## src/rtl/add_multi.sv

```systemverilog
// add_multi: multi-channel signed accumulator with per-sample channel select.
// Saturating arithmetic when ADD_MULTI_SAT_EN is defined, otherwise wraps.
module add_multi #(
    parameter int DW  = 16,
    parameter int AW  = 20,
    parameter int NCH = 4,
    parameter int CW  = 8,
    localparam int CHW = $clog2(NCH)
) (
    input  logic                 clk,
    input  logic                 xrst,
    input  logic signed [DW-1:0] i_data,
    input  logic [CHW-1:0]       i_ch,
    input  logic                 i_val,
    input  logic                 i_init,
    input  logic                 i_last,
    output logic [AW-1:0]        o_data,
    output logic [CHW-1:0]       o_ch,
    output logic [CW-1:0]        o_cnt,
    output logic                 o_val,
    output logic                 o_ovf,
    output logic                 o_err,
    output logic [NCH-1:0]       o_active
);

    localparam logic [CHW:0] NCH_L = (CHW+1)'(NCH);

    logic signed [AW-1:0] acc   [NCH];
    logic signed [AW-1:0] acc_n [NCH];
    logic [CW-1:0]        cnt   [NCH];
    logic [CW-1:0]        cnt_n [NCH];
    logic [NCH-1:0]       active;
    logic [NCH-1:0]       active_n;

    logic                 in_rng;
    logic                 hit;
    logic                 fresh;
    logic [CHW-1:0]       sel;
    logic signed [AW-1:0] base_acc;
    logic [CW-1:0]        base_cnt;
    logic [CW-1:0]        cnt_nx;
    logic signed [AW-1:0] res;

`ifdef ADD_MULTI_SAT_EN
    localparam logic signed [AW-1:0] MAX_V = {1'b0, {(AW-1){1'b1}}};
    localparam logic signed [AW-1:0] MIN_V = {1'b1, {(AW-1){1'b0}}};

    logic [NCH-1:0]       ovf;
    logic [NCH-1:0]       ovf_n;
    logic signed [AW:0]   sum;
    logic                 ovf_now;
    logic                 ovf_nx;
`else
    logic signed [AW-1:0] sum;
`endif

    // Sum and count for the selected channel; an idle channel starts from zero
    always_comb begin
        in_rng   = ({1'b0, i_ch} < NCH_L);
        hit      = i_val & in_rng;
        sel      = in_rng ? i_ch : '0;
        fresh    = i_init | ~active[sel];
        base_acc = fresh ? '0 : acc[sel];
        base_cnt = fresh ? '0 : cnt[sel];
        cnt_nx   = (&base_cnt) ? base_cnt : base_cnt + 1'b1;
`ifdef ADD_MULTI_SAT_EN
        sum      = {base_acc[AW-1], base_acc} + (AW+1)'(i_data);
        ovf_now  = sum[AW] ^ sum[AW-1];
        ovf_nx   = ovf_now | (~fresh & ovf[sel]);
        if (ovf_now)
            res = sum[AW] ? MIN_V : MAX_V;
        else
            res = sum[AW-1:0];
`else
        sum      = base_acc + AW'(i_data);
        res      = sum;
`endif
    end

    // Next per-channel state: open/extend on a plain sample, clear on the last one
    always_comb begin
        acc_n    = acc;
        cnt_n    = cnt;
        active_n = active;
`ifdef ADD_MULTI_SAT_EN
        ovf_n    = ovf;
`endif
        if (hit) begin
            if (i_last) begin
                acc_n[sel]    = '0;
                cnt_n[sel]    = '0;
                active_n[sel] = 1'b0;
`ifdef ADD_MULTI_SAT_EN
                ovf_n[sel]    = 1'b0;
`endif
            end else begin
                acc_n[sel]    = res;
                cnt_n[sel]    = cnt_nx;
                active_n[sel] = 1'b1;
`ifdef ADD_MULTI_SAT_EN
                ovf_n[sel]    = ovf_nx;
`endif
            end
        end
    end

    // Channel state registers
    always_ff @(posedge clk or negedge xrst) begin
        if (!xrst) begin
            for (int k = 0; k < NCH; k++) begin
                acc[k] <= '0;
                cnt[k] <= '0;
            end
            active <= '0;
`ifdef ADD_MULTI_SAT_EN
            ovf    <= '0;
`endif
        end else begin
            acc    <= acc_n;
            cnt    <= cnt_n;
            active <= active_n;
`ifdef ADD_MULTI_SAT_EN
            ovf    <= ovf_n;
`endif
        end
    end

    // Result registers: strobes pulse, payload holds until the next result
    always_ff @(posedge clk or negedge xrst) begin
        if (!xrst) begin
            o_val  <= 1'b0;
            o_err  <= 1'b0;
            o_data <= '0;
            o_ch   <= '0;
            o_cnt  <= '0;
`ifdef ADD_MULTI_SAT_EN
            o_ovf  <= 1'b0;
`endif
        end else begin
            o_val <= hit & i_last;
            o_err <= i_val & ~in_rng;
            if (hit && i_last) begin
                o_data <= res;
                o_ch   <= i_ch;
                o_cnt  <= cnt_nx;
`ifdef ADD_MULTI_SAT_EN
                o_ovf  <= ovf_nx;
`endif
            end
        end
    end

`ifndef ADD_MULTI_SAT_EN
    assign o_ovf = 1'b0;
`endif

    assign o_active = active;

endmodule

```

## config.mk

```make
export PLATFORM = asap7
export DESIGN_NAME = add_multi
export DESIGN_NICKNAME = d
export VERILOG_FILES = /design/src/rtl/add_multi.sv
export SDC_FILE = /design/constraint.sdc
export NUM_CORES = 1
export LEC_CHECK = 0
export ABC_CLOCK_PERIOD_IN_PS = 620
export BUFFER_PORTS_ARGS = -buffer_cell BUFx2_ASAP7_75t_R
export CORE_MARGIN = 1
export CORE_UTILIZATION = 57
export CORNER = TC
export CTS_BUF_LIST = BUFx4_ASAP7_75t_R BUFx8_ASAP7_75t_R
export CTS_CLUSTER_DIAMETER = 8
export CTS_CLUSTER_SIZE = 10
export DETAILED_ROUTE_END_ITERATION = 8
export GPL_TIMING_DRIVEN = 0
export PLACE_DENSITY = 0.91
export SYNTH_ARGS = -nofsm -noshare
export SYNTH_HDL_FRONTEND = slang
export SYNTH_SLANG_ARGS = --single-unit
```

## constraint.sdc

```tcl
# times in ps, capacitances in fF
create_clock -name clk -period 620 [get_ports clk]
set_input_delay 124 -clock clk [delete_from_list [all_inputs] [get_ports clk]]
set_output_delay 124 -clock clk [all_outputs]
set_load 3 [all_outputs]
```

==> qor.txt, run 1 <==
clk sinks = 147
PnR Total Power = 0.849 mW
Slew Viols, Final = 0
Max VDD drop = 3.15 mV
Finished Core Util = 65.5%
gr ovfl total = 0
die span in x = 18.1 um
Area growth syn-to-layout = 13.2%
Synth area leader = DFFASRHQNx1
crit path kind = in2reg
Post-Route Skew = 5.69 ps
reg-to-reg startpoint = o_active[3]
mean post-synth cell area = 0.136 um2
final worst path period share = 99.1%
worst-margin pin slew = 108 ps
Main synth FF type = DFFASRHQNx1
largest buffer count on any clock path = 2
total die area = 329 um2
synthesized instance count = 1088
ANT nets after route = 0
DR vias/cell = 8.10
vias = 11600
post-synthesis sequential area ratio = 37.6%
DP HPWL = 2680 um
top cells by area, synth = DFFASRHQNx1, AO21x1, NAND2x1
PortBufs = 48
crit path max fanout = 19
final setup vio count = 0
DRC = 0
Final Net Count = 1327
fmax = 1.63 GHz
status = finished, final reports clean
CTS Buf Count = 17
Fin Hold WS = 49.6 ps
fraction of layout instances using a drive strength above 1 = 33.5%
crit path DAT = 672 ps
Slew headroom = 66.2%
Placer Congestion = 0.626
pre-CTS setup slack = -114 ps
Worst-path clk slew = 19 ps
Syn. warnings = 1
register bit total from synthesis = 147
htree depth = 4
mapped cell area = 148 um2
first-pass GRT wire length = 5600 um
ANT cells = 0
number of global-route vias before repair = 10300
Reg2Reg Capture Point = acc[18]
Yosys top cell area share = 37.6%
Post-synth ARST share = 100%
critical path endpoint category = register
PwrDens = 5050 mW/mm2
DR WL/cell = 2.59 um
final number of hold-violating endpoints = 0
I/O Pins = 60
Max-Cap Viols = 0
site row count = 59
R2R setup slack = 49 ps
unrepaired setup endpoints after global routing = false
GRT Util Overall = 13.7%
post-route setup slack = 5.77 ps
CTS root buffer = BUFx4
Tightest Hold Check Type = in2async
LEAKAGE = 117 nW
Worst EP required = 678 ps
CORE AREA = 256 um2
FF-to-FF path depth = 14
drt total wl = 3710 um
CTS Hold Buffers Added = 0
die height = 18.1 um
CTS tree = done
largest net degree at the start of global routing = 52
1st-pass router iterations = 5
minimum clock period = 614 ps
Clock Latency Late Sink = 80 ps
CP startpoint kind = primary input
Synth cell types = 49
Starting Density = 57.9%
DRT iter0 DRCs = 384
-- kinds of logic after synthesis --
logic type      share of synthesized area, %
simple gates                            21.5
compound gates                          27.3
buf+inv                                 8.11
flops                                   37.6
xor+xnor                                3.80
other cells                           0.0590
fa+ha+maj                               1.64
-- state kept, by name, summed over array words and instances (netlist names) --
register,cells
acc,80
cnt,32
o_data,20
o_cnt,8
o_active,4
o_ch,2
o_val,1
-- per-stage QoR --
step / cell area [um2] / setup TNS (ps) / cells
floorplan: 155 / 0 / 1235
global placement: 162 / -2798 / 1401
detailed placement: 163 / -3012 / 1404
CTS: 168 / 0 / 1434
global route: 168 / 0 / 1434
finish: 168 / 0 / 1434
-- report_power, final --
part	switching, mW	total (mW)	internal (mW)
Combinational	0.171	0.314	0.142
Sequential	0.0310	0.305	0.274
Clock	0.119	0.230	0.111
-- how the worst max path moves through the flow --
stage / from / to / cells past startpoint
2_1_floorplan: i_ch[0] / acc[18] / 17
5_1_grt: i_ch[1] / acc[18] / 16
3_5_place_dp: i_ch[1] / acc[18] / 17
6_report: i_ch[1] / acc[18] / 16
3_3_place_gp: i_ch[1] / acc[18] / 17
4_1_cts: i_ch[1] / acc[18] / 16
-- area by class of cell --
type	count	area (um2)
sequential	147	55.7
inverter	115	5.10
clock inverter	13	1.84
tap	118	3.44
timing repair buffer	51	4.72
tie	149	6.52
multi-input combinational	746	80.5
buffer	76	6.84
clock buffer	19	3.25
fill	1183	88.4
-- layout by cell type, fill, tap and decap left out, types with 18 or more instances in the layout --
| cell type | count |
|---|---|
| AND2x2 | 79 |
| AND3x1 | 30 |
| AO21x1 | 104 |
| AO32x1 | 19 |
| BUFx2 | 104 |
| BUFx8 | 18 |
| DFFASRHQNx1 | 147 |
| INVx1 | 113 |
| NAND2x1 | 91 |
| NOR2x1 | 88 |
| OA211x2 | 45 |
| OA21x2 | 49 |
| OAI21x1 | 24 |
| OR2x2 | 19 |
| OR3x1 | 21 |
| TIEHIx1 | 147 |
| XNOR2x2 | 28 |
-- synth_stat cells (all sizes together) (2+ instances only) --
cell,number
DFFASRHQN,147
OA22,2
OR3,22
XNOR2,30
AO31,7
AO21,106
AND2,79
AOI221,3
BUF,78
OA211,45
AO211,13
XOR2,5
OAI22,12
OAI21,24
AO221,20
MAJ,17
OR2,19
AOI21,15
AND4,16
NOR3,6
AO32,19
OA21,49
AO22,7
AOI211,11
INV,115
NOR2,88
NAND2,92
AND3,30
OA221,2
-- metal layers --
layer  global-route usage (%)  wire, um  up-vias
M7                          0         0        -
M6                      0.344        16        0
M5                       3.55       119       13
M4                       3.79       605      135
M3                       29.2      1910     1195
M2                       30.3      1060     6272
M1                          -         -     3997
-- repair_timing --
item	CTS	global route
setup buffers	0	0
pin swaps	1	0
endpoints found under the setup margin	24	4
resized for setup	1	1
-- worst max-delay path, stage by stage --
cell and delay (ps):
BUFx2 20, INVx2 27, BUFx3 39, AOI211x1 20, OA21x2 36, BUFx6f 27, BUFx3 40, BUFx3 42
NAND2x1 26, FAx1 33, AO32x1 50, AO31x2 28, AO22x2 35, AO221x2 50, NAND2x2 25, AO221x2 34
No activity file was read; power rests on OpenSTA's default activity.
==> run 2, diff against run 1 <==
Settings changed: ABC_CLOCK_PERIOD_IN_PS 620 to 730, CORE_UTILIZATION 57 to 60, SLEW_MARGIN set to 15.
Clock period 620 ps to 730 ps, I/O delays scaled along.
==> run 2 against run 1 <==
Critical path depth rose by 1. Clock power fell by 14%. Combinational power fell by 15%. Routed wire length rose by 0.89%. Total power fell by 15%. Die area fell by 4.4%. Hold slack improved by 7.1 ps. Design area barely moved. Core utilization rose by 4.1 points. Critical path type unchanged.
==> qor.txt, run 2 (synthesized netlist as in run 1, its figures left out) <==
Max VDD drop = 1.79 mV (was 3.15 mV)
CORE AREA = 241 um2 (was 256 um2)
Clock Latency Late Sink = 82 ps (was 80 ps)
Fill cells = 1165 (was 1183)
Finished Core Util = 69.6% (was 65.5%)
Most flops, register = acc (unchanged)
Tightest Hold Check Type = reg2reg (was in2async)
max incr delay on CP = 51 ps (was 50 ps)
gr ovfl total = 0 (unchanged)
largest net degree at the start of global routing = 65 (was 52)
LEAKAGE = 117 nW (about the same)
Post-Route Skew = 5.73 ps (was 5.69 ps)
DRC = 0 (unchanged)
first-pass GRT wire length = 5690 um (was 5600 um)
Psw = 0.281 mW (was 0.321 mW)
final number of hold-violating endpoints = 0 (unchanged)
Post-CTS Setup Bufs = 0 (unchanged)
CTS Buf Count = 17 (unchanged)
post-route setup slack = 12.5 ps (was 5.77 ps)
Worst-path clk slew = 19 ps (about the same)
PwrDens = 4310 mW/mm2 (was 5050 mW/mm2)
CTS Hold Buffers Added = 0 (unchanged)
unrepaired setup endpoints after global routing = false (unchanged)
DR WL/cell = 2.62 um (was 2.59 um)
die span in x = 17.7 um (was 18.1 um)
vias = 11600 (about the same)
Final Net Count = 1328 (was 1327)
number of global-route vias before repair = 10400 (was 10300)
CP Depth = 17 (was 16)
htree depth = 4 (unchanged)
Starting Density = 61.6% (was 57.9%)
largest buffer count on any clock path = 2 (unchanged)
CTS tree = done (unchanged)
DR vias/cell = 8.08 (was 8.10)
reg-to-reg startpoint = o_active[3] (unchanged)
footprint of the multi-input gates = 80.5 um2 (unchanged)
site row count = 57 (was 59)
pre-CTS setup slack = -58.8 ps (was -114 ps)
Critical path buffers and inverters = 7 (was 6)
crit path kind = in2reg (unchanged)
largest delay contributor family on the critical path = buffers and inverters (was compound AO/OA/AOI/OAI gates)
crit path DAT = 776 ps (was 672 ps)
min-delay src = acc[71]
switching portion of total power = 38.9% (was 37.8%)
Reg2Reg Capture Point = acc[38] (was acc[18])
CP most frequent cell = BUFx2 (was BUFx3)
DRT iter0 DRCs = 284 (was 384)
die height = 17.7 um (was 18.1 um)
I/O Pins = 60 (unchanged)
drt total wl = 3750 um (was 3710 um)
critical-path cell list = BUFx2 > BUFx3 > BUFx2 > AOI211x1 > OA21x2 > BUFx6f > BUFx2 > BUFx2 > BUFx2 > NAND2x1 > FAx1 > AO32x1 > AO31x2 > AO22x2 > AO221x2 > AND4x1 > AO221x1 (was BUFx2 > INVx2 > BUFx3 > AOI211x1 > OA21x2 > BUFx6f > BUFx3 > BUFx3 > NAND2x1 > FAx1 > AO32x1 > AO31x2 > AO22x2 > AO221x2 > NAND2x2 > AO221x2)
crit path max fanout = 10 (was 19)
biggest regs = acc (80), cnt (32), o_data (20) (unchanged)
total die area = 314 um2 (was 329 um2)
fraction of layout instances using a drive strength above 1 = 33.6% (was 33.5%)
Combinational Power Share = 37.0% (about the same)
FF-to-FF path depth = 15 (was 14)
sequential share of power = 35.8% (was 35.9%)
fmax = 1.39 GHz
Slew Viols, Final = 0 (unchanged)
ANT nets after route = 0 (unchanged)
worst hold endpoint = acc[71]
Area growth syn-to-layout = 13.1% (was 13.2%)
final setup vio count = 0 (unchanged)
status = finished, final reports clean (unchanged)
critical path endpoint category = register (unchanged)
ANT cells = 0 (unchanged)
R2R setup slack = 86 ps (was 49 ps)
CP startpoint kind = primary input (unchanged)
hold path cells = 1
Placer Congestion = 0.623 (was 0.626)
Clk network pwr share = 27.3% (was 27.1%)
final worst path period share = 98.3%
Slowest cell on crit path = BUFx2 (was AO221x2)
Slew headroom = 69.3% (was 66.2%)
clk sinks = 147 (unchanged)
GRT Util Overall = 14.3% (was 13.7%)
commonest cells after routing, fill and taps aside = DFFASRHQNx1, TIEHIx1, INVx1, BUFx2, AO21x1 (was DFFASRHQNx1, TIEHIx1, INVx1, AO21x1, BUFx2)
worst-margin pin slew = 98.4 ps (was 108 ps)
1st-pass router iterations = 4 (was 5)
Worst EP required = 788 ps (was 678 ps)
DP HPWL = 2670 um (was 2680 um)
Max-Cap Viols = 0 (unchanged)
max reg flops = 80 (unchanged)
register area = 55.7 um2 (unchanged)
internal power = 0.442 mW (was 0.528 mW)
PortBufs = 48 (unchanged)
minimum clock period = 718 ps
CTS root buffer = BUFx4 (unchanged)
==> run 2: cell count changes in the layout (fill, tap and decap cells not counted), moves of 2 or more <==
cell | before | now
INVx6 | 2 | 4
BUFx3 | 9 | 6
BUFx8 | 18 | 16
INVx4 | 3 | 1
BUFx2 | 104 | 109
==> run 2: final cells by class <==
type,instances,area share [%]
multi-input cells,746,48.0
flip-flops and latches,147,33.2
plain buffers,78,4.14
tie cells,149,3.88
inverters,115,3.04
repair buffers,50,2.63
well taps,114,1.98
clock buffers,17,1.73
clock inverters,15,1.41
==> run 2: what timing repair did <==
item	4_1_cts	5_1_grt
endpoints found under the hold margin	0	0
gates resized for setup	0	1
endpoints found under the setup margin	0	1
==> run 2: worst max-delay path by stage <==
stage,end,start
floorplan,acc[18],i_ch[1]
global placement,acc[18],i_ch[1]
detailed placement,acc[18],i_ch[1]
CTS,acc[18],i_ch[1]
global route,acc[18],i_ch[1]
finish,acc[38],i_ch[1]
==> run 2: power by group through the flow <==
stage	Combinational (mW)	Clock, mW	Sequential [mW]
global placement	0.256	0	0.262
detailed placement	0.261	0	0.263
floorplan	0.215	0	0.259
global route	0.276	0.203	0.260
CTS	0.263	0.196	0.258
finish	0.267	0.197	0.258
==> run 2: per-stage QoR <==
step           TNS (ps)  area (um2)  total power, mW  std cells  hold slack [ps]
4_1_cts               0         168            0.718       1431             56.9
3_5_place_dp      -1017         163            0.523       1399             57.3
5_1_grt               0         168            0.739       1431             58.3
2_1_floorplan         0         155            0.475       1235             54.8
6_report              0         168            0.723       1431             56.7
3_3_place_gp       -873         162            0.518       1397             56.5
==> run 2: worst reg2reg max path: stages (launching register included) <==
cell	delay, ps
DFFASRHQNx1	67
AND2x2	32
AOI211x1	24
OA21x2	37
BUFx6f	27
BUFx2	44
BUFx2	51
BUFx2	54
NAND2x1	22
FAx1	40
AO32x1	50
AO31x2	33
AO22x2	31
AO221x2	51
AND4x1	39
AO221x1	23
==> run 2: routing by layer <==
metal	global-route usage (%)	up-vias	routed length, um	part of all wire (%)
M1	-	3999	-	-
M2	31.4	6178	1070	29
M3	30.7	1232	1920	51
M4	3.97	145	620	17
M5	3.65	6	134	3.6
M6	0	0	1	0.027
M7	0	-	0	0
==> run 3, diff against run 2 <==
Settings changed: CORE_ASPECT_RATIO set to 0.9, HOLD_SLACK_MARGIN set to 8.0.
==> run 3 against run 2 <==
Setup slack lost 4.3 ps. Highest routed layer unchanged. Combinational power is essentially flat. Clock power barely moved. Total power shrank 0.62%. Via count down 0.30%. Flip-flop and latch count stayed put. Global-route usage shrank 0.33 points. First-iteration DRC count increased by 61%. Largest cell class unchanged.
==> qor.txt, run 3 (synthesized netlist as in run 1, its figures left out) <==
status = finished, final reports clean (unchanged)
die height = 16.9 um (was 17.7 um)
crit path kind = in2reg (unchanged)
CP most frequent cell = BUFx2 (unchanged)
crit path max fanout = 10 (unchanged)
DR vias/cell = 8.08 (about the same)
critical-path cell list = BUFx2 > INVx1 > BUFx3 > AOI211x1 > OA21x2 > BUFx6f > BUFx2 > BUFx2 > BUFx2 > NAND2x1 > FAx1 > AO32x1 > AO31x2 > AO22x2 > AO221x2 > NAND2x2 > AO221x2 (was BUFx2 > BUFx3 > BUFx2 > AOI211x1 > OA21x2 > BUFx6f > BUFx2 > BUFx2 > BUFx2 > NAND2x1 > FAx1 > AO32x1 > AO31x2 > AO22x2 > AO221x2 > AND4x1 > AO221x1)
first-pass GRT wire length = 5450 um (was 5690 um)
Worst EP required = 789 ps (was 788 ps)
CTS tree = done (unchanged)
post-route setup slack = 8.13 ps (was 12.5 ps)
max incr delay on CP = 50 ps (was 51 ps)
unrepaired setup endpoints after global routing = false (unchanged)
site row count = 54 (was 57)
largest buffer count on any clock path = 2 (unchanged)
max reg flops = 80 (unchanged)
Post-Route Skew = 7.19 ps (was 5.73 ps)
DRT M2 WL = 1060 um (was 1070 um)
ANT cells = 0 (unchanged)
R2R setup slack = 94 ps (was 86 ps)
LEAKAGE = 117 nW (about the same)
largest delay contributor family on the critical path = buffers and inverters (unchanged)
1st-pass router iterations = 4 (unchanged)
Critical path buffers and inverters = 7 (unchanged)
CTS Buf Count = 17 (unchanged)
total die area = 314 um2 (about the same)
crit path DAT = 781 ps (was 776 ps)
Most flops, register = acc (unchanged)
ANT nets after route = 0 (unchanged)
fmax = 1.39 GHz (about the same)
critical path endpoint category = register (unchanged)
wire length on M3 = 1770 um (was 1920 um)
gr ovfl total = 0 (unchanged)
fraction of layout instances using a drive strength above 1 = 33.5% (was 33.6%)
minimum clock period = 722 ps (was 718 ps)
largest net degree at the start of global routing = 56 (was 65)
drt total wl = 3600 um (was 3750 um)
CP startpoint kind = primary input (unchanged)
clk sinks = 147 (unchanged)
Slowest cell on crit path = AO221x2 (was BUFx2)
Clock Latency Late Sink = 83 ps (was 82 ps)
biggest regs = acc (80), cnt (32), o_data (20) (unchanged)
worst-margin pin slew = 100 ps (was 98.4 ps)
WL M4 = 666 um (was 620 um)
PwrDens = 4280 mW/mm2 (was 4310 mW/mm2)
I/O Pins = 60 (unchanged)
commonest cells after routing, fill and taps aside = DFFASRHQNx1, TIEHIx1, INVx1, BUFx2, AO21x1 (unchanged)
htree depth = 4 (unchanged)
Starting Density = 61.6% (about the same)
Fill cells = 1175 (was 1165)
CORE AREA = 241 um2 (about the same)
final number of hold-violating endpoints = 0 (unchanged)
Tightest Hold Check Type = reg2reg (unchanged)
vias = 11500 (was 11600)
Area growth syn-to-layout = 13.1% (about the same)
DP HPWL = 2660 um (was 2670 um)
Final Net Count = 1329 (was 1328)
Slew headroom = 68.6% (was 69.3%)
CTS root buffer = BUFx4 (unchanged)
Placer Congestion = 0.596 (was 0.623)
Max-Cap Viols = 0 (unchanged)
Worst-path clk slew = 19 ps (about the same)
DRT iter0 DRCs = 458 (was 284)
Slew Viols, Final = 0 (unchanged)
DR WL/cell = 2.52 um (was 2.62 um)
final setup TNS = 0 ps (unchanged)
final worst path period share = 98.9% (was 98.3%)
Max VDD drop = 2.46 mV (was 1.79 mV)
number of global-route vias before repair = 10000 (was 10400)
DRC = 0 (unchanged)
final setup vio count = 0 (unchanged)
PortBufs = 48 (unchanged)
GRT Util Overall = 14.0% (was 14.3%)
die span in x = 18.6 um (was 17.7 um)
pre-CTS setup slack = -59.0 ps (was -58.8 ps)
==> run 3: final timing paths <==
check,start,to,depth (start not counted)
worst max-delay path,i_ch[1],acc[18],17
worst min-delay path,acc[31],acc[31],1
worst max register to register,o_active[3],acc[18],15
worst min register to register,acc[31],acc[31],1
max in group asynchronous,xrst,acc[22],3
min in group asynchronous,xrst,o_data[7],1
==> run 3: final cells by class <==
| cell class | instances | area (um2) | area share, % |
|---|---|---|---|
| tie | 149 | 6.52 | 3.89 |
| clock buffer | 19 | 3.18 | 1.90 |
| tap | 108 | 3.15 | 1.88 |
| multi-input combinational | 746 | 80.5 | 48.0 |
| sequential | 147 | 55.7 | 33.2 |
| buffer | 78 | 6.95 | 4.15 |
| inverter | 115 | 5.09 | 3.03 |
| clock inverter | 13 | 1.85 | 1.10 |
| timing repair buffer | 51 | 4.74 | 2.83 |
==> run 3: stage by stage <==
stage                     cells  utilization, %  power (mW)  instance area, um2  hold WS, ps
final                      1426            69.6       0.718                 168         56.7
after global routing       1426            69.6       0.737                 168         55.6
after CTS                  1426            69.6       0.714                 168         56.7
after detailed placement   1394            67.5       0.524                 163         57.2
after global placement     1391            67.0       0.518                 161         56.8
after floorplan            1235               -       0.475                 155         54.8
==> run 3: where the power goes <==
| group | total, mW | switching (mW) | internal (mW) |
|---|---|---|---|
| Sequential | 0.258 | 0.0257 | 0.233 |
| Clock | 0.194 | 0.101 | 0.0928 |
| Combinational | 0.266 | 0.145 | 0.121 |
==> run 3: what timing repair did <==
action / 4_1_cts / 5_1_grt
hold buffers: 0 / 0
hold endpoints to repair: 0 / 0
setup buffers: 0 / 0
gates resized for setup: 0 / 1
endpoints found under the setup margin: 0 / 2
==> run 3: routing by layer <==
layer / global-route usage [%] / up-vias / part of all wire (%)
M1: - / 4000 / -
M2: 32.9 / 6251 / 30
M3: 28.3 / 1156 / 49
M4: 4.54 / 112 / 19
M5: 2.71 / 6 / 2.4
M6: 0 / 0 / 0.22
M7: 0 / - / 0
